**src/rtl/inst_fetch_queue_if.sv**
```systemverilog
// Fetch-side and dequeue-side handshake bundle for inst_fetch_queue.
// master: the fetch queue itself. slave: memory/predictor/decoder side.
interface inst_fetch_queue_if #(
    parameter int XLEN = 32
);
    // memory_unit / predictor side
    logic            inst_req;
    logic [XLEN-1:0] fetch_pc;
    logic            inst_ready;
    logic [31:0]     inst;
    logic            pred_taken;
    // decoder / issue side
    logic            deq_valid;
    logic            deq_ready;
    logic [31:0]     deq_inst;
    logic [XLEN-1:0] deq_pc;
    logic            deq_pred;

    modport master (
        output inst_req, fetch_pc, deq_valid, deq_inst, deq_pc, deq_pred,
        input  inst_ready, inst, pred_taken, deq_ready
    );

    modport slave (
        input  inst_req, fetch_pc, deq_valid, deq_inst, deq_pc, deq_pred,
        output inst_ready, inst, pred_taken, deq_ready
    );
endinterface

```
**src/rtl/inst_fetch_queue.sv**
```systemverilog
// Decoupled instruction fetch front end: one outstanding fetch at a time into
// a circular queue, with JAL/branch/JALR pre-decode steering the fetch PC.
module inst_fetch_queue #(
    parameter int              DEPTH_BIT = 3,
    parameter int              XLEN      = 32,
    parameter logic [XLEN-1:0] RESET_PC  = '0
) (
    input  logic                 clk_in,
    input  logic                 rst_n_in,
    input  logic                 rdy_in,
    input  logic                 clear,
    input  logic [XLEN-1:0]      clear_pc,
    input  logic                 stall_end,
    input  logic [XLEN-1:0]      jalr_addr,
    inst_fetch_queue_if.master   bus,
    output logic [DEPTH_BIT:0]   count,
    output logic                 full,
    output logic                 empty
);
    localparam int                 DEPTH     = 1 << DEPTH_BIT;
    localparam logic [DEPTH_BIT:0] DEPTH_CNT = (DEPTH_BIT+1)'(DEPTH);
    localparam logic [6:0]         OP_JAL    = 7'b1101111;
    localparam logic [6:0]         OP_BR     = 7'b1100011;
    localparam logic [6:0]         OP_JALR   = 7'b1100111;

    typedef enum logic [1:0] {S_IDLE, S_WAIT, S_STALL} state_t;

    typedef struct packed {
        logic [31:0]     inst;
        logic [XLEN-1:0] pc;
        logic            pred;
    } entry_t;

    state_t                 state_q, state_d;
    logic [XLEN-1:0]        fetch_pc_q, fetch_pc_d;
    logic                   inst_req_q, inst_req_d;
    logic [DEPTH_BIT-1:0]   head_q, head_d, tail_q, tail_d;
    logic [DEPTH_BIT:0]     count_q, count_d;
    entry_t                 mem_q [DEPTH];
    entry_t                 mem_d [DEPTH];

    logic                   do_enq, do_pop, enq_pred;
    logic [XLEN-1:0]        j_imm, b_imm;

    assign j_imm = {{(XLEN-21){bus.inst[31]}}, bus.inst[31], bus.inst[19:12],
                    bus.inst[20], bus.inst[30:21], 1'b0};
    assign b_imm = {{(XLEN-13){bus.inst[31]}}, bus.inst[31], bus.inst[7],
                    bus.inst[30:25], bus.inst[11:8], 1'b0};

    // Next-state: fetch FSM, pre-decode redirect, queue pointers and storage.
    // rdy_in low leaves every _d equal to its _q (including a pending inst_req).
    always_comb begin
        state_d    = state_q;
        fetch_pc_d = fetch_pc_q;
        inst_req_d = inst_req_q;
        head_d     = head_q;
        tail_d     = tail_q;
        count_d    = count_q;
        mem_d      = mem_q;
        do_enq     = 1'b0;
        do_pop     = 1'b0;
        enq_pred   = 1'b0;
        if (rdy_in) begin
            inst_req_d = 1'b0;
            if (clear) begin
                // Flush drops any same-cycle response and any pop.
                state_d    = S_IDLE;
                fetch_pc_d = clear_pc;
                head_d     = '0;
                tail_d     = '0;
                count_d    = '0;
            end else begin
                do_pop = !empty && bus.deq_ready;
                case (state_q)
                    S_IDLE: begin
                        if (count_q < DEPTH_CNT) begin
                            inst_req_d = 1'b1;
                            state_d    = S_WAIT;
                        end
                    end
                    S_WAIT: begin
                        if (bus.inst_ready) begin
                            do_enq  = 1'b1;
                            state_d = S_IDLE;
                            case (bus.inst[6:0])
                                OP_JAL: begin
                                    enq_pred   = 1'b1;
                                    fetch_pc_d = fetch_pc_q + j_imm;
                                end
                                OP_BR: begin
                                    enq_pred   = bus.pred_taken;
                                    fetch_pc_d = bus.pred_taken ? fetch_pc_q + b_imm
                                                                : fetch_pc_q + XLEN'(4);
                                end
                                // Target unknown until the backend resolves it.
                                OP_JALR: state_d = S_STALL;
                                default: fetch_pc_d = fetch_pc_q + XLEN'(4);
                            endcase
                        end
                    end
                    S_STALL: begin
                        if (stall_end) begin
                            fetch_pc_d = jalr_addr;
                            state_d    = S_IDLE;
                        end
                    end
                    default: state_d = S_IDLE;
                endcase
                if (do_enq) begin
                    mem_d[tail_q] = '{inst: bus.inst, pc: fetch_pc_q, pred: enq_pred};
                    tail_d        = tail_q + 1'b1;
                end
                if (do_pop) head_d = head_q + 1'b1;
                case ({do_enq, do_pop})
                    2'b10:   count_d = count_q + 1'b1;
                    2'b01:   count_d = count_q - 1'b1;
                    default: count_d = count_q;
                endcase
            end
        end
    end

    // Control state with synchronous reset.
    always_ff @(posedge clk_in) begin
        if (!rst_n_in) begin
            state_q    <= S_IDLE;
            fetch_pc_q <= RESET_PC;
            inst_req_q <= 1'b0;
            head_q     <= '0;
            tail_q     <= '0;
            count_q    <= '0;
        end else begin
            state_q    <= state_d;
            fetch_pc_q <= fetch_pc_d;
            inst_req_q <= inst_req_d;
            head_q     <= head_d;
            tail_q     <= tail_d;
            count_q    <= count_d;
        end
    end

    // Entry storage; contents are only meaningful between head and tail.
    always_ff @(posedge clk_in) begin
        mem_q <= mem_d;
    end

    // Request is gated so a frozen pipeline never shows a pulse to memory.
    assign bus.inst_req  = inst_req_q && rdy_in;
    assign bus.fetch_pc  = fetch_pc_q;
    assign bus.deq_valid = !empty;
    assign bus.deq_inst  = mem_q[head_q].inst;
    assign bus.deq_pc    = mem_q[head_q].pc;
    assign bus.deq_pred  = mem_q[head_q].pred;
    assign count         = count_q;
    assign full          = (count_q == DEPTH_CNT);
    assign empty         = (count_q == '0);

    a_no_overflow: assert property (@(posedge clk_in) disable iff (!rst_n_in)
                                    !(do_enq && full));
endmodule

```
**src/flat_wrapper.sv**
```systemverilog
// flat-port wrapper written by rule: the top's interface ports become plain ports
module inst_fetch_queue_flat 
#(
    parameter int              DEPTH_BIT = 3,
    parameter int              XLEN      = 32,
    parameter logic [XLEN-1:0] RESET_PC  = '0
)
  (clk_in, rst_n_in, rdy_in, clear, clear_pc, stall_end, jalr_addr, count, full, empty, bus_inst_req, bus_fetch_pc, bus_deq_valid, bus_deq_inst, bus_deq_pc, bus_deq_pred, bus_inst_ready, bus_inst, bus_pred_taken, bus_deq_ready);
  inst_fetch_queue_if #(.XLEN(XLEN)) bus_i ();
  input  logic clk_in;
  input  logic rst_n_in;
  input  logic rdy_in;
  input  logic clear;
  input  logic [XLEN-1:0] clear_pc;
  input  logic stall_end;
  input  logic [XLEN-1:0] jalr_addr;
  output logic [DEPTH_BIT:0] count;
  output logic full;
  output logic empty;
  output wire logic [$bits(bus_i.inst_req)-1:0] bus_inst_req;
  output wire logic [$bits(bus_i.fetch_pc)-1:0] bus_fetch_pc;
  output wire logic [$bits(bus_i.deq_valid)-1:0] bus_deq_valid;
  output wire logic [$bits(bus_i.deq_inst)-1:0] bus_deq_inst;
  output wire logic [$bits(bus_i.deq_pc)-1:0] bus_deq_pc;
  output wire logic [$bits(bus_i.deq_pred)-1:0] bus_deq_pred;
  input wire logic [$bits(bus_i.inst_ready)-1:0] bus_inst_ready;
  input wire logic [$bits(bus_i.inst)-1:0] bus_inst;
  input wire logic [$bits(bus_i.pred_taken)-1:0] bus_pred_taken;
  input wire logic [$bits(bus_i.deq_ready)-1:0] bus_deq_ready;
  assign bus_inst_req = bus_i.inst_req;
  assign bus_fetch_pc = bus_i.fetch_pc;
  assign bus_deq_valid = bus_i.deq_valid;
  assign bus_deq_inst = bus_i.deq_inst;
  assign bus_deq_pc = bus_i.deq_pc;
  assign bus_deq_pred = bus_i.deq_pred;
  assign bus_i.inst_ready = bus_inst_ready;
  assign bus_i.inst = bus_inst;
  assign bus_i.pred_taken = bus_pred_taken;
  assign bus_i.deq_ready = bus_deq_ready;
  inst_fetch_queue #(.DEPTH_BIT(DEPTH_BIT), .XLEN(XLEN), .RESET_PC(RESET_PC)) u_core (.clk_in(clk_in), .rst_n_in(rst_n_in), .rdy_in(rdy_in), .clear(clear), .clear_pc(clear_pc), .stall_end(stall_end), .jalr_addr(jalr_addr), .bus(bus_i), .count(count), .full(full), .empty(empty));
endmodule
```
**config.mk**
```make
export PLATFORM = ihp-sg13g2
export DESIGN_NAME = inst_fetch_queue_flat
export DESIGN_NICKNAME = d
export VERILOG_FILES = /design/src/rtl/inst_fetch_queue_if.sv /design/src/rtl/inst_fetch_queue.sv /design/src/flat_wrapper.sv
export SDC_FILE = /design/constraint.sdc
export NUM_CORES = 1
export LEC_CHECK = 0
export ABC_AREA = 1
export BUFFER_PORTS_ARGS = -buffer_cell sg13g2_buf_2
export CAP_MARGIN = 20
export CORE_UTILIZATION = 66
export CTS_BUF_LIST = sg13g2_buf_4
export CTS_CLUSTER_DIAMETER = 40
export DETAILED_ROUTE_END_ITERATION = 8
export GPL_TIMING_DRIVEN = 0
export PLACE_DENSITY = 0.89
export SLEW_MARGIN = 0
export SYNTH_ARGS = -nofsm -noshare
export SYNTH_HDL_FRONTEND = slang
export SYNTH_SLANG_ARGS = --single-unit
```
**constraint.sdc**
```tcl
create_clock -name clk_in -period 3.85 [get_ports clk_in]
set_input_delay 0.385 -clock clk_in [delete_from_list [all_inputs] [get_ports clk_in]]
set_output_delay 0.385 -clock clk_in [all_outputs]
set_load 0.05 [all_outputs]
```
**ihp-sg13g2_excerpts/config.mk**
```make
# Excerpt of ihp-sg13g2/config.mk
# A value set with ?= is a default, which the design's own settings replace.
export DONT_USE_CELLS += \
sg13g2_lgcp_1 \
sg13g2_sighold \
sg13g2_slgcp_1 \
sg13g2_dfrbp_2
export MIN_ROUTING_LAYER    ?= Metal2
export MAX_ROUTING_LAYER    ?= Metal5
```
**ihp-sg13g2_excerpts/tech.lef**
```lef
# Excerpt of ihp-sg13g2/lef/sg13g2_tech.lef
LAYER Metal2
  TYPE ROUTING ;
  DIRECTION VERTICAL ;
  PITCH 0.48 ;
  WIDTH 0.20 ;
END Metal2
LAYER Metal3
  TYPE ROUTING ;
  DIRECTION HORIZONTAL ;
  PITCH 0.42 ;
  WIDTH 0.20 ;
END Metal3
LAYER Metal4
  TYPE ROUTING ;
  DIRECTION VERTICAL ;
  PITCH 0.48 ;
  WIDTH 0.20 ;
END Metal4
LAYER Metal5
  TYPE ROUTING ;
  DIRECTION HORIZONTAL ;
  PITCH 0.42 ;
  WIDTH 0.20 ;
END Metal5
# Excerpt of ihp-sg13g2/lef/sg13g2_stdcell.lef
SITE CoreSite
  CLASS CORE ;
  SIZE 0.48 BY 3.78 ;
END CoreSite
```
**ihp-sg13g2_excerpts/setRC.tcl**
```tcl
# Excerpt of ihp-sg13g2/setRC.tcl
# Resistance in kohm and capacitance in pF, per um of wire. Final timing uses extracted values instead.
set_layer_rc -layer Metal2 -resistance 2.53519E-03 -capacitance 1.69121E-04
set_layer_rc -layer Metal3 -resistance 1.54329E-03 -capacitance 1.82832E-04
set_layer_rc -layer Metal4 -resistance 6.31424E-04 -capacitance 1.66454E-04
set_layer_rc -layer Metal5 -resistance 6.84051E-04 -capacitance 8.57431E-05
set_wire_rc -signal -resistance 2.07259E-03 -capacitance 1.73072E-04
set_wire_rc -clock -resistance 2.48603E-03 -capacitance 1.44812E-04
```
**ihp-sg13g2_excerpts/cells.lib**
```liberty
/* An excerpt, not the whole library; the values are those that the flow read. It holds, for a
   selection of cell families, the type with the most instances after synthesis of run 1. It also
   covers part of the worst setup path after synthesis of run 1. Delay tables are given for some
   arcs of that path, cut to the rows and columns near its slews and loads. Further tables are
   examples, with their first few index points only. Everything else is left out. */
/* ihp-sg13g2/lib/sg13g2_stdcell_typ_1p20V_25C.lib */
library (sg13g2_stdcell_typ_1p20V_25C) {
  delay_model : table_lookup;
  capacitive_load_unit (1,pf);
  leakage_power_unit : "1pW";
  time_unit : "1ns";
  voltage_unit : "1V";
  input_threshold_pct_fall : 50;
  input_threshold_pct_rise : 50;
  nom_temperature : 25;
  nom_voltage : 1.2;
  output_threshold_pct_fall : 50;
  output_threshold_pct_rise : 50;
  slew_lower_threshold_pct_fall : 20;
  slew_lower_threshold_pct_rise : 20;
  slew_upper_threshold_pct_fall : 80;
  slew_upper_threshold_pct_rise : 80;
  operating_conditions (sg13g2_stdcell_typ_1p20V_25C) {
    process : 1;
    temperature : 25;
    voltage : 1.2;
  }
  lu_table_template (TIMING_DELAY_7x7ds1) {
    variable_1 : input_net_transition;
    variable_2 : total_output_net_capacitance;
  }
  power_lut_template (passive_POWER_7x1ds1) {
    variable_1 : input_transition_time;
  }
  cell (sg13g2_a21oi_2) {
    area : 14.5152;
    pin (Y) {
      direction : "output";
      function : "!((A1*A2)+B1)";
      max_capacitance : 0.6;
      timing () {
        related_pin : "A1";
        timing_sense : negative_unate;
        timing_type : combinational;
        cell_rise (TIMING_DELAY_7x7ds1) {
          index_1 ("0.0186, 0.0966, 0.174");
          index_2 ("0.001, 0.0468, 0.078");
          values ( \
            "0.0426892, 0.17852, 0.269002", \
            "0.0672979, 0.210893, 0.301835", \
            "0.0802396, 0.238021, 0.330107" \
          );
        }
      }
    }
    pin (A1) {
      direction : "input";
      capacitance : 0.00581304;
      rise_capacitance : 0.00575811;
      fall_capacitance : 0.00586796;
    }
    pin (A2) {
      direction : "input";
      capacitance : 0.00608028;
      rise_capacitance : 0.00617136;
      fall_capacitance : 0.0059892;
    }
    pin (B1) {
      direction : "input";
      capacitance : 0.00564011;
      rise_capacitance : 0.00578165;
      fall_capacitance : 0.00549856;
    }
  }
  cell (sg13g2_and2_2) {
    area : 10.8864;
    pin (X) {
      direction : "output";
      function : "(A*B)";
      max_capacitance : 0.6;
      timing () {
        related_pin : "A";
        timing_sense : positive_unate;
        timing_type : combinational;
        cell_rise (TIMING_DELAY_7x7ds1) {
          index_1 ("0.0186, 0.0966, 0.174, 0.3294");
          index_2 ("0.001, 0.0468, 0.078");
          values ( \
            "0.0820807, 0.159907, 0.203916", \
            "0.118442, 0.19711, 0.241118", \
            "0.144467, 0.225039, 0.269157", \
            "0.182449, 0.26686, 0.310517" \
          );
        }
      }
    }
    pin (A) {
      direction : "input";
      capacitance : 0.00253864;
      rise_capacitance : 0.00254264;
      fall_capacitance : 0.00253463;
    }
    pin (B) {
      direction : "input";
      capacitance : 0.00255322;
      rise_capacitance : 0.00261141;
      fall_capacitance : 0.00249503;
    }
  }
  cell (sg13g2_buf_1) {
    area : 7.2576;
    cell_leakage_power : 110.317;
    pin (X) {
      direction : "output";
      function : "A";
      max_capacitance : 0.3;
    }
    pin (A) {
      direction : "input";
      capacitance : 0.00226339;
      rise_capacitance : 0.00229273;
      fall_capacitance : 0.00223405;
    }
  }
  cell (sg13g2_buf_4) {
    area : 14.5152;
    pin (X) {
      direction : "output";
      function : "A";
      max_capacitance : 1.2;
      timing () {
        related_pin : "A";
        timing_sense : positive_unate;
        timing_type : combinational;
        cell_fall (TIMING_DELAY_7x7ds1) {
          index_1 ("0.0186, 0.0966");
          index_2 ("0.001, 0.0936");
          values ( \
            "0.0624446, 0.126646", \
            "0.0998451, 0.165055" \
          );
        }
      }
    }
    pin (A) {
      direction : "input";
      capacitance : 0.00370215;
      rise_capacitance : 0.0038592;
      fall_capacitance : 0.00354511;
    }
  }
  cell (sg13g2_dfrbpq_1) {
    area : 48.9888;
    cell_leakage_power : 510.516;
    pin (Q) {
      direction : "output";
      function : "IQ";
      max_capacitance : 0.3;
      timing () {
        related_pin : "CLK";
        timing_sense : non_unate;
        timing_type : rising_edge;
        cell_rise (TIMING_DELAY_7x7ds1) {
          index_1 ("0.0186, 0.0966, 0.174");
          index_2 ("0.039, 0.0648, 0.108");
          values ( \
            "0.264872, 0.336742, 0.456284", \
            "0.303134, 0.374646, 0.494267", \
            "0.328671, 0.400172, 0.519756" \
          );
        }
      }
    }
    pin (CLK) {
      direction : "input";
      capacitance : 0.00276968;
      rise_capacitance : 0.00296935;
      fall_capacitance : 0.00253673;
      internal_power () {
        rise_power (passive_POWER_7x1ds1) {
          index_1 ("0.0186, 0.0966");
          values ( \
            "0.0110468, 0.0106605" \
          );
        }
      }
    }
    pin (D) {
      direction : "input";
      capacitance : 0.00141962;
      rise_capacitance : 0.00140953;
      fall_capacitance : 0.00142972;
    }
    pin (RESET_B) {
      direction : "input";
      capacitance : 0.00508666;
      rise_capacitance : 0.00509659;
      fall_capacitance : 0.00507838;
    }
    ff (IQ,IQN) {
      clear : "RESET_B'";
      clocked_on : "CLK";
      next_state : "D";
    }
  }
  cell (sg13g2_inv_1) {
    area : 5.4432;
    cell_leakage_power : 63.0032;
    pin (Y) {
      direction : "output";
      function : "!(A)";
      max_capacitance : 0.3;
    }
    pin (A) {
      direction : "input";
      capacitance : 0.00286745;
      rise_capacitance : 0.0029192;
      fall_capacitance : 0.00281571;
    }
  }
  cell (sg13g2_nand2_1) {
    area : 7.2576;
    cell_leakage_power : 81.2456;
    pin (Y) {
      direction : "output";
      function : "!(A*B)";
      max_capacitance : 0.3;
    }
    pin (A) {
      direction : "input";
      capacitance : 0.00288593;
      rise_capacitance : 0.00292764;
      fall_capacitance : 0.00284422;
    }
    pin (B) {
      direction : "input";
      capacitance : 0.00297812;
      rise_capacitance : 0.00309603;
      fall_capacitance : 0.0028602;
    }
  }
  cell (sg13g2_nand2_2) {
    area : 10.8864;
    pin (Y) {
      direction : "output";
      function : "!(A*B)";
      max_capacitance : 0.6;
      timing () {
        related_pin : "A";
        timing_sense : negative_unate;
        timing_type : combinational;
        cell_fall (TIMING_DELAY_7x7ds1) {
          index_1 ("0.0186, 0.0966");
          index_2 ("0.001, 0.0468");
          values ( \
            "0.027759, 0.128487", \
            "0.0486642, 0.169885" \
          );
        }
      }
    }
    pin (A) {
      direction : "input";
      capacitance : 0.00559162;
      rise_capacitance : 0.00568422;
      fall_capacitance : 0.00549903;
    }
    pin (B) {
      direction : "input";
      capacitance : 0.00571313;
      rise_capacitance : 0.00595231;
      fall_capacitance : 0.00547395;
    }
  }
  cell (sg13g2_nand2b_2) {
    area : 14.5152;
    pin (Y) {
      direction : "output";
      function : "!(!A_N*B)";
      max_capacitance : 0.6;
      timing () {
        related_pin : "B";
        timing_sense : negative_unate;
        timing_type : combinational;
        cell_fall (TIMING_DELAY_7x7ds1) {
          index_1 ("0.0186, 0.0966");
          index_2 ("0.001, 0.0468, 0.078");
          values ( \
            "0.0274965, 0.129096, 0.195818", \
            "0.0485484, 0.170376, 0.237851" \
          );
        }
      }
    }
    pin (A_N) {
      direction : "input";
      capacitance : 0.00219968;
      rise_capacitance : 0.00223209;
      fall_capacitance : 0.00216728;
    }
    pin (B) {
      direction : "input";
      capacitance : 0.00561566;
      rise_capacitance : 0.00570838;
      fall_capacitance : 0.00552294;
    }
  }
  cell (sg13g2_nor2_2) {
    area : 10.8864;
    pin (Y) {
      direction : "output";
      function : "!(A+B)";
      max_capacitance : 0.3;
      timing () {
        related_pin : "B";
        timing_sense : negative_unate;
        timing_type : combinational;
        cell_rise (TIMING_DELAY_7x7ds1) {
          index_1 ("0.0186, 0.0966, 0.174");
          index_2 ("0.001, 0.0234");
          values ( \
            "0.0310609, 0.0993172", \
            "0.0515849, 0.133242", \
            "0.062146, 0.161613" \
          );
        }
      }
    }
    pin (A) {
      direction : "input";
      capacitance : 0.00580332;
      rise_capacitance : 0.0057576;
      fall_capacitance : 0.00584904;
    }
    pin (B) {
      direction : "input";
      capacitance : 0.00560432;
      rise_capacitance : 0.00575112;
      fall_capacitance : 0.00545751;
    }
  }
  cell (sg13g2_o21ai_1) {
    area : 9.072;
    cell_leakage_power : 126.64;
    pin (Y) {
      direction : "output";
      function : "!((A1+A2)*B1)";
      max_capacitance : 0.3;
    }
    pin (A1) {
      direction : "input";
      capacitance : 0.00337155;
      rise_capacitance : 0.00346418;
      fall_capacitance : 0.00327892;
    }
    pin (A2) {
      direction : "input";
      capacitance : 0.0033406;
      rise_capacitance : 0.00352754;
      fall_capacitance : 0.00315366;
    }
    pin (B1) {
      direction : "input";
      capacitance : 0.00320963;
      rise_capacitance : 0.00329962;
      fall_capacitance : 0.00311964;
    }
  }
}
```
## Word level (Yosys, flattened, before mapping)

Cells that the tools add are included.

- Flip-flop bits (word level): 565
- Bits in latches: 0
- Memory bits (writable): 0
- Memory bits (read-only): 0
- Input port bits: 104
- Output and inout port bits: 105
- Memories kept: 0

- Add/subtract/negate cells: 7
- Multiply operators: 0
- Divide/modulo/power cells: 0
- $lt $le $gt $ge: 4
- Equality and inequality tests: 12
- Shifts and indexed selects: 0
- Multiplexer cells: 36
- Bitwise logic cells: 3
- Reductions and logical operators: 16

Operators with widths:

| cell | number |
|---|---|
| bitwise mux 520 bit | 1 |
| binary-select mux 65 bit (select 3 bit) | 1 |
| demux 65 bit (select 3 bit) | 1 |
| two-way mux 65 bit | 3 |
| two-way mux 32 bit | 4 |
| one-hot mux 32 bit (3 select lines) | 1 |
| adder 32 bit | 2 |
| one-hot mux 32 bit (2 select lines) | 1 |
| adder 32 x 3 -> 32 bit (second input constant) | 1 |
| == test 7 bit (second input constant) | 3 |
| two-way mux 3 bit | 4 |
| two-way mux 1 bit | 11 |
| two-way mux 2 bit | 5 |
| != test 3 bit (second input constant) | 3 |
| >= comparator 4 bit (second input constant) | 2 |
| NOT 3 -> 4 bit | 2 |
| one-hot mux 4 bit (2 select lines) | 1 |
| adder 3 x 1 -> 3 bit (second input constant) | 2 |
| one-hot mux 2 bit (3 select lines) | 1 |
| AND reduction 2 bit | 3 |
| nonzero test 3 bit | 2 |
| AND reduction 5 bit | 1 |
| adder 4 x 1 -> 4 bit (second input constant) | 1 |
| == test 2 x 1 -> 1 bit (second input constant) | 2 |
| other kinds (16) | 20 |

## Depth between registers and ports, before layout

Gate-level depths: netlist of run 1.

- Word-level depth: 7
- Depth in mapped cells: 30
- Mapped depth without buffers: 29

## Worst setup path after synthesis of run 1

OpenSTA, ideal clock, no wires.

- Path kind: register to register
- From: reg u_core.fetch_pc_q[4], in the netlist u_core.bus.fetch_pc[4]
- To: reg u_core.fetch_pc_q[31], in the netlist u_core.bus.fetch_pc[31]
- Setup time: 122 ps
- Arrival: 2708 ps
- Data required time: 3728 ps
- Slack: 1020 ps
- Cell stages (with the launch flop): 29
- Buffers on the path: 2
- Period minus slack after synthesis: 2830 ps
- Path through: dfrbpq_1 buf_8 nand4_1 nor2_2 nand2_2 nor2_2 nand2_2 nor2_2 nand2_2 nor2_2 nand2_2 nor2_2 nand4_1 nor2_2 nand3_1 nor2_2 nand3_1 nand2b_2 nor2_2 nand3_1 buf_4 nor3_2 and2_2 nor2_2 nor2_2 nor2_2 nand2_2 nand2b_2 a21oi_2

- Longest elaborated chain between the ends: 6
- Elaborated cells on any way between the ends: 8

Ends and longest elaborated chain:

| item | RTL line | RTL |
|---|---|---|
| start, declared | inst_fetch_queue.sv:35 | `logic [XLEN-1:0] fetch_pc_q, fetch_pc_d;` |
| start signal, assigned | inst_fetch_queue.sv:134 | `fetch_pc_q <= fetch_pc_d;` |
| adder 32 x 3 -> 32 bit / adder 32 bit (equally long branches) | inst_fetch_queue.sv:93, inst_fetch_queue.sv:97, inst_fetch_queue.sv:92 |  |
| two-way mux 32 bit | inst_fetch_queue.sv:92 | `fetch_pc_d = bus.pred_taken ? fetch_pc_q + b_imm` |
| one-hot mux 32 bit (3 select lines) (*) | inst_fetch_queue.sv:85 | `case (bus.inst[6:0])` |
| two-way mux 32 bit (*) | inst_fetch_queue.sv:82 | `if (bus.inst_ready) begin` |
| one-hot mux 32 bit (2 select lines) (*) | inst_fetch_queue.sv:74 | `case (state_q)` |
| two-way mux 32 bit (*) | inst_fetch_queue.sv:65 | `if (clear) begin` |

Every way passes the cells marked *; elsewhere a longest branch is shown, timed or not. The select of a mux whose other input is x is not followed.
A chain may end at the register's enable or synchronous reset.

## Worst setup path after layout of run 1

- From: reg u_core.head_q[1]
- To: out bus_deq_pc[26]

- Longest elaborated chain between the ends: 4

Ends and longest elaborated chain:

| item | RTL line | RTL |
|---|---|---|
| start, declared | inst_fetch_queue.sv:37 | `logic [DEPTH_BIT-1:0] head_q, head_d, tail_q, tail_d;` |
| start signal, assigned | inst_fetch_queue.sv:129 | `head_q <= '0;` |
| start signal, assigned | inst_fetch_queue.sv:136 | `head_q <= head_d;` |
| NOT 3 -> 4 bit (implied by the code) | inst_fetch_queue.sv:152 | `assign bus.deq_pc = mem_q[head_q].pc;` |
| binary-select mux 65 bit (select 3 bit) | inst_fetch_queue.sv:152 |  |
| two-way mux 65 bit (2 in a row) | -- |  |
| end, declared | flat_wrapper.sv:24 | `output wire logic [$bits(bus_i.deq_pc)-1:0] bus_deq_pc;` |

No other way between the ends. The select of a mux whose other input is x is not followed.

## The excerpt's cells in the synthesized netlist of run 1

Instances and area:

| cell | number | area (µm²) |
|---|---|---|
| nand2_1 | 766 | 5559.3 |
| o21ai_1 | 650 | 5896.8 |
| dfrbpq_1 | 565 | 27678.7 |
| buf_1 | 279 | 2024.9 |
| inv_1 | 240 | 1306.4 |
| nor2_2 | 12 | 130.6 |
| nand2_2 | 6 | 65.3 |
| buf_4 | 2 | 29.0 |
| nand2b_2 | 2 | 29.0 |
| a21oi_2 | 1 | 14.5 |
| and2_2 | 1 | 10.9 |
| other types (23) | 942 | 9990.5 |
| total | 3466 | 52735.9 |

## Slew, load and delay along the worst setup path after synthesis of run 1

OpenSTA, ideal clock, no wires.

- Path kind: register to register
- Launch clock arrival: 0.0000 ns

Arcs:

| cell | timing arc | edges | input slew (ns) | output load (pF) | cell delay (ns) | output arrival (ns) |
|---|---|---|---|---|---|---|
| dfrbpq_1 | CLK to Q | rise to rise | 0.0000 | 0.0587 | 0.3107 | 0.3107 |
| buf_8 | A to X | rise to rise | 0.2446 | 0.0271 | 0.1454 | 0.4561 |
| nand4_1 | C to Y | rise to fall | 0.0373 | 0.0112 | 0.1669 | 0.6229 |
| nor2_2 | B to Y | fall to rise | 0.1586 | 0.0086 | 0.0926 | 0.7155 |
| nand2_2 | A to Y | rise to fall | 0.0766 | 0.0112 | 0.0692 | 0.7847 |
| nor2_2 | B to Y | fall to rise | 0.0549 | 0.0086 | 0.0659 | 0.8506 |
| nand2_2 | A to Y | rise to fall | 0.0592 | 0.0114 | 0.0638 | 0.9145 |
| nor2_2 | B to Y | fall to rise | 0.0524 | 0.0086 | 0.0651 | 0.9796 |
| nand2_2 | A to Y | rise to fall | 0.0588 | 0.0112 | 0.0632 | 1.0428 |
| nor2_2 | B to Y | fall to rise | 0.0517 | 0.0086 | 0.0649 | 1.1076 |
| nand2_2 | A to Y | rise to fall | 0.0587 | 0.0113 | 0.0636 | 1.1712 |
| nor2_2 | B to Y | fall to rise | 0.0522 | 0.0168 | 0.0922 | 1.2635 |
| [5 not listed] | -- | -- | -- | -- | -- | -- |
| nand2b_2 | A_N to Y | fall to fall | 0.0939 | 0.0112 | 0.1442 | 1.9752 |
| nor2_2 | B to Y | fall to rise | 0.0537 | 0.0118 | 0.0762 | 2.0514 |
| nand3_1 | A to Y | rise to fall | 0.0714 | 0.0036 | 0.0776 | 2.1289 |
| buf_4 | A to X | fall to fall | 0.0629 | 0.0139 | 0.0927 | 2.2217 |
| nor3_2 | C to Y | fall to rise | 0.0273 | 0.0120 | 0.0988 | 2.3205 |
| and2_2 | A to X | rise to rise | 0.1140 | 0.0088 | 0.1377 | 2.4582 |
| nor2_2 | B to Y | rise to fall | 0.0398 | 0.0058 | 0.0321 | 2.4903 |
| nor2_2 | A to Y | fall to rise | 0.0258 | 0.0058 | 0.0558 | 2.5462 |
| nor2_2 | B to Y | rise to fall | 0.0471 | 0.0055 | 0.0337 | 2.5799 |
| nand2_2 | B to Y | fall to rise | 0.0346 | 0.0057 | 0.0367 | 2.6166 |
| nand2b_2 | B to Y | rise to fall | 0.0335 | 0.0059 | 0.0427 | 2.6593 |
| a21oi_2 | A1 to Y | fall to rise | 0.0343 | 0.0014 | 0.0489 | 2.7082 |

- Arrival: 2.7082 ns
- Data required time: 3.7280 ns
- Slack: 1.0198 ns

==> flow_summary.ini, run 1 <==
[run_status]
status = finished, violations left
violations = max-fanout violations

[clock_network]
root_buffer = buf_4
numCtsBuffers = 125
clk_path_buf_depth = 3
cts_tree = built
clock-sinks = 565
path_clk_slew_ns = 0.05
h-tree-depth = 4
clock_latency_ns = 0.55

[logic_synthesis]
ys_top_cells_by_area = dfrbpq_1 52%, o21ai_1 11%, nand2_1 11%
synthCells = 3466
ys_warn_count = 1
ys_types = 34
yosys.area_share.simple = 0.180
synth_comb_area_leader = compound AO/OA/AOI/OAI gates
synth_compound_gate_area_share = 0.202
synth_area_sq_um = 52700
synth_top_area_frac = 0.525
synth-seq-cells = 565
synth_top_area_cell = dfrbpq_1
synth_area_per_cell_sq_um = 15.2
synth_xor_area_frac = 0.00991
synthMuxAreaShare = 0.0151
seq_area_frac_synth = 0.525

[floorplanning]
io_pins = 209
die_h_um = 318
coreArea_sq_um = 78900
die-area_sq_um = 101000
start_util = 0.668
tapCellCount = 0
num_rows = 74
die_w_um = 318

[hold_path]
hold_end = u_core.bus.fetch_pc[2]
hold_depth = 3
hold_start = jalr_addr[2]
min_path_type = input port to flop

[sta]
worst_slack_ns = 0.111
slew-limit-headroom = 0.761
setup_violations = 0
fin_tns_setup_ns = 0
fmax_mhz = 267
drv_slew = 0
worst_pin_slew_ns = 0.600
post-route-min-period_ns = 3.74
rsz0062_at_grt = no
min_period_over_period = 0.971
drv_fanout = 1
hold_viol = 0
finClkSkew_ns = 0.0308

[global_routing]
overflow = 0
track_usage = 0.220
grt_max_degree = 17
antenna_found_initial = 0
grt_pass1_vias = 28855
grt_first_pass_wirelength_mm = 242

[critical_path]
r2r_slack_ns = 0.48
slowest_stage = buf_1
regToRegStartpoint = u_core.bus.fetch_pc[4]
worstPathCellList = buf_1 -> inv_1 -> buf_1 -> buf_1 -> buf_1 -> buf_1 -> buf_1 -> buf_1 -> nand3_1 -> a21oi_1 -> buf_2
crit_fanout = 8
crit_buf_inv = 9
critPathKind = flop to output port
rr_endpoint = u_core.bus.fetch_pc[31]
crit_top_cell = buf_1
max_stage_delay_ns = 0.40
worstPathArrival_ns = 3.35
critPathLaunchType = flop
path_delay_family = buffers and inverters
critPathCaptureType = output port
r2r_cells = 28
cp.required_ns = 3.46

[detailed_routing]
wire_per_inst_um = 37.2
dr_wl_metal3_mm = 74.4
wl_metal2_mm = 65.2
vias = 31398
vias_per_cell = 6.66
wl_mm = 175
drtIter0Drc = 4165
metal4_length_mm = 31.8
first_pass_iters = 5
drc = 0
ant_nets = 0

[power_and_ir_drop]
power_density_nw_per_um2 = 203
cellLeakagePower_nw = 1340
irDropWorstVdd_uv = 8610

[layout]
layout-drive-gt1-share = 0.0951
design_area_sq_um = 63300
utilization = 0.802
n_antenna_cell = 0
final_nets = 4727
syn_to_final_growth_pct = 20.1
fillers = 3211

[placed_design]
place_area_sq_um = 60500
io_buffers = 200
dpl.hpwl_mm = 137
dpl_worst_slack_ns = 0.620
gp_congestion = 0.555

[run]
cap_violations = 0
-- area by class of cell --
cell class,count,area (sq um),share of cell area
flip-flops and latches,565,27700,0.437
tie cells,565,4100,0.0648
clock inverters,86,786,0.0124
plain buffers,301,2290,0.0362
repair buffers,466,3840,0.0606
clock buffers,129,1870,0.0296
inverters,241,1310,0.0207
multi-input cells,2358,21400,0.339
-- routing by layer --
layer   vias to the layer above  part of all wire  GRT usage
Metal1                    14034                 -          -
Metal2                    14107              0.37      0.474
Metal3                     2938              0.42      0.339
Metal4                      319              0.18     0.0771
Metal5                        -             0.023    0.00931
-- state kept, by name, summed over array words and instances, names as in the netlist --
name	flops
u_core.bus.fetch_pc	32
u_core.head_q	3
u_core.tail_q	3
u_core.state_q	2
u_core.mem_q	520
u_core.count	4
u_core.inst_req_q	1
-- how the worst max path moves through the flow --
stage / start / slack [ns] / depth (start not counted) / end
6_report: u_core.head_q[1] / 0.11 / 11 / bus_deq_pc[26]
5_1_grt: u_core.head_q[1] / 0.002 / 11 / bus_deq_pc[27]
4_1_cts: u_core.head_q[1] / 0.07 / 11 / bus_deq_inst[30]
3_5_place_dp: u_core.bus.fetch_pc[4] / 0.62 / 28 / u_core.bus.fetch_pc[31]
3_3_place_gp: u_core.bus.fetch_pc[4] / 0.77 / 27 / u_core.bus.fetch_pc[30]
2_1_floorplan: u_core.bus.fetch_pc[4] / 1.02 / 28 / u_core.bus.fetch_pc[31]
-- cells in the mapped netlist --
master	count
and3_1	3
mux2_1	44
a221oi_1	121
and2_2	1
nand3b_1	7
xor2_1	20
buf_2	16
a22oi_1	86
buf_8	4
dfrbpq_1	565
nand2_1	766
nor2_1	107
a21oi_1	187
nand3_1	111
buf_1	279
inv_2	1
nand2_2	6
nand2b_1	109
buf_4	2
nor3_1	31
or2_1	1
o21ai_1	650
a21o_1	28
nor2b_1	17
nand2b_2	2
a21oi_2	1
nand4_1	11
inv_1	240
nor2_2	12
nor4_1	7
xnor2_1	16
and2_1	13
nor3_2	1
tiehi	1
-- through the flow --
stage	power [mW]	instances	hold slack, ns
after floorplan	9.29	4030	0.266
after global placement	9.65	4230	0.275
after detailed placement	9.74	4486	0.279
after CTS	12.7	4702	0.0209
after global routing	13.1	4711	0.000306
final	12.8	4711	0.0822
-- where the power goes --
group          total, mW  switching [mW]  internal, mW
logic               1.40           0.981         0.415
registers           8.29          0.0827          8.21
clock network       3.14            1.75          1.40
total               12.8            2.81          10.0
-- logic make-up (layout without fill, tap and decap cells) --
logic type	count (synthesis)	count (layout)
AOI/OAI and AO/OA	1073	1073
DFF	565	565
muxes	44	44
xor gates and xnor gates	36	36
buffers and inverters	542	1223
and+or+nand+nor	1205	1205
other	1	565
-- what timing repair did --
action | in CTS | in global routing
endpoints found under the setup margin | 0 | 17
resized for setup | 0 | 6
setup buffers | 0 | 0
hold buffers | 1 | 8
hold endpoints to repair | 1 | 8
-- tightest hold or removal path, stage by stage --
cell	delay (ns)
buf_2	0.06
a21oi_1	0.09
a221oi_1	0.07
-- cell usage in the layout, fill, tap and decap left out, types with 2 or more instances in the layout --
cell type and count:
a21oi_1 187, and3_1 3, xnor2_1 16, xor2_1 20
dfrbpq_1 565, nor3_1 31, dlygate4sd3_1 9, inv_8 3
a22oi_1 86, tiehi 565, nand4_1 11, inv_2 20
buf_4 131, nor2_1 107, mux2_1 44, inv_4 45
buf_8 4, nand2b_2 2, nand3_1 111, nand2_2 6
nor2b_1 17, buf_1 530, nand3b_1 7, nor4_1 7
o21ai_1 650, nand2b_1 109, a21o_1 28, buf_2 222
and2_1 13, nor2_2 12, nand2_1 766, inv_1 259
a221oi_1 121
No activity file was read; power rests on OpenSTA's default activity.
==> run 2: changes to the inputs <==
--- a/config.mk
+++ b/config.mk
@@ -13,7 +13,7 @@
 export CTS_CLUSTER_DIAMETER = 40
 export DETAILED_ROUTE_END_ITERATION = 8
 export GPL_TIMING_DRIVEN = 0
-export PLACE_DENSITY = 0.89
+export PLACE_DENSITY_LB_ADDON = 0.12
 export SLEW_MARGIN = 0
 export SYNTH_ARGS = -nofsm -noshare
 export SYNTH_HDL_FRONTEND = slang
==> flow_summary.ini, run 2 (synthesis results as in run 1) <==
[detailed_routing]
wl_mm = 175
vias = 31300
drc = 0
vias_per_cell = 6.66
drtIter0Drc = 3685
first_pass_iters = 5
wire_per_inst_um = 37.1
ant_nets = 0

[floorplanning]
num_rows = 74
io_pins = 209
start_util = 0.668
die_h_um = 318
die_w_um = 318
die-area_sq_um = 101000
coreArea_sq_um = 78900
tapCellCount = 0

[hold_path]
hold_end = u_core.mem_q[104]
min_path_type = input port to flop
hold_start = bus_inst[6]
hold_depth = 3

[global_routing]
overflow = 0
grt_pass1_vias = 29280
antenna_found_initial = 0
grt_max_degree = 17
track_usage = 0.220
grt_first_pass_wirelength_mm = 244

[placed_design]
dpl_worst_slack_ns = 0.557
gp_congestion = 0.543
io_buffers = 200
place_inst = 4486
dpl.hpwl_mm = 137

[layout]
layout-drive-gt1-share = 0.0942
final_common_cell = nand2_1
syn_to_final_growth_pct = 19.8
utilization = 0.801
n_antenna_cell = 0
max_flop_register = u_core.mem_q
final_nets = 4719
layout_common_cells = 766 x nand2_1, 650 x o21ai_1, 565 x dfrbpq_1, 565 x tiehi, 533 x buf_1
final_cells = 4702
largest_register_ffs = 520

[sta]
worst_slack_ns = 0.114
fin_tns_setup_ns = 0
hold_viol = 0
setup_violations = 0
fmax_mhz = 268
rsz0062_at_grt = no
worst_pin_slew_ns = 0.631
min_period_over_period = 0.970
slew-limit-headroom = 0.748
drv_fanout = 1
post-route-min-period_ns = 3.74
drv_slew = 0
finClkSkew_ns = 0.0240

[clock_network]
h-tree-depth = 4
path_clk_slew_ns = 0.05
clk_path_buf_depth = 3
numCtsBuffers = 125
cts_tree = built
cts_setup_buffers = 0
clock_latency_ns = 0.52
clock-sinks = 565
root_buffer = buf_4

[power_and_ir_drop]
cellLeakagePower_nw = 1290
power_density_nw_per_um2 = 203
irDropWorstVdd_uv = 4410
power_mw = 12.8

[run_status]
status = finished, violations left
violations = max-fanout violations

[critical_path]
critPathLaunchType = flop
cp.required_ns = 3.46
worstPathArrival_ns = 3.35
critPathCaptureType = output port
rr_endpoint = u_core.bus.fetch_pc[10]
r2r_cells = 18
critPathKind = flop to output port
r2r_slack_ns = 0.47
regToRegStartpoint = u_core.state_q[1]
crit_fanout = 8

[run]
cap_violations = 0
## run 2: cell count changes in the layout (fill, tap and decap cells not counted), sizes merged
| cell | before | now |
|---|---|---|
| dlygate4sd3 | 9 | 1 |
| inv | 327 | 326 |
## run 2: report_power, final
group	switching, mW	total [mW]	internal [mW]
clock network	1.74	3.15	1.40
registers	0.0813	8.29	8.21
logic	0.971	1.38	0.410
total	2.79	12.8	10.0
## run 2: critical path: stages, from the launching register on
cell and delay (ns):
dfrbpq_1 0.18, buf_1 0.26, inv_1 0.10, buf_1 0.13
buf_1 0.27, buf_1 0.19, buf_1 0.29, buf_1 0.32
buf_1 0.45, nand3_1 0.20, a21oi_1 0.23, buf_2 0.21
## run 2: how the worst max path moves through the flow
stage                            from                      end  slack [ns]
2_1_floorplan  u_core.bus.fetch_pc[4]  u_core.bus.fetch_pc[31]        1.02
3_3_place_gp   u_core.bus.fetch_pc[5]  u_core.bus.fetch_pc[29]        0.74
3_5_place_dp        u_core.state_q[1]  u_core.bus.fetch_pc[10]        0.56
4_1_cts              u_core.head_q[1]           bus_deq_pc[18]        0.07
5_1_grt              u_core.head_q[1]            bus_deq_pc[8]        0.03
6_report             u_core.head_q[1]           bus_deq_pc[18]        0.11
## run 2: metrics by stage
stage / hold slack, ns / cell area [sq um]
5_1_grt: 0.0116 / 63200
4_1_cts: 0.0309 / 63200
3_5_place_dp: 0.278 / 60500
6_report: 0.0696 / 63200
3_3_place_gp: 0.275 / 58600
2_1_floorplan: 0.266 / 56800
## run 2: per-layer routing
metal	routed length [um]	GRT usage	vias up	part of all wire
Metal1	-	-	14021	-
Metal2	66700	0.484	14316	0.38
Metal3	75200	0.341	2750	0.43
Metal4	29100	0.0629	213	0.17
Metal5	3610	0.0116	-	0.021
## run 2: layout make-up
type / instances / area (sq um)
clock buffer: 129 / 1870
tie: 565 / 4100
buffer: 301 / 2290
multi-input combinational: 2358 / 21400
sequential: 565 / 27700
fill: 3387 / 15700
timing repair buffer: 458 / 3700
inverter: 241 / 1310
clock inverter: 85 / 795
## run 2: repair_timing
action                                  in CTS  in global routing
resized for setup                            0                  3
hold buffers                                 0                  1
hold endpoints to repair                     0                  1
endpoints found under the setup margin       0                 10
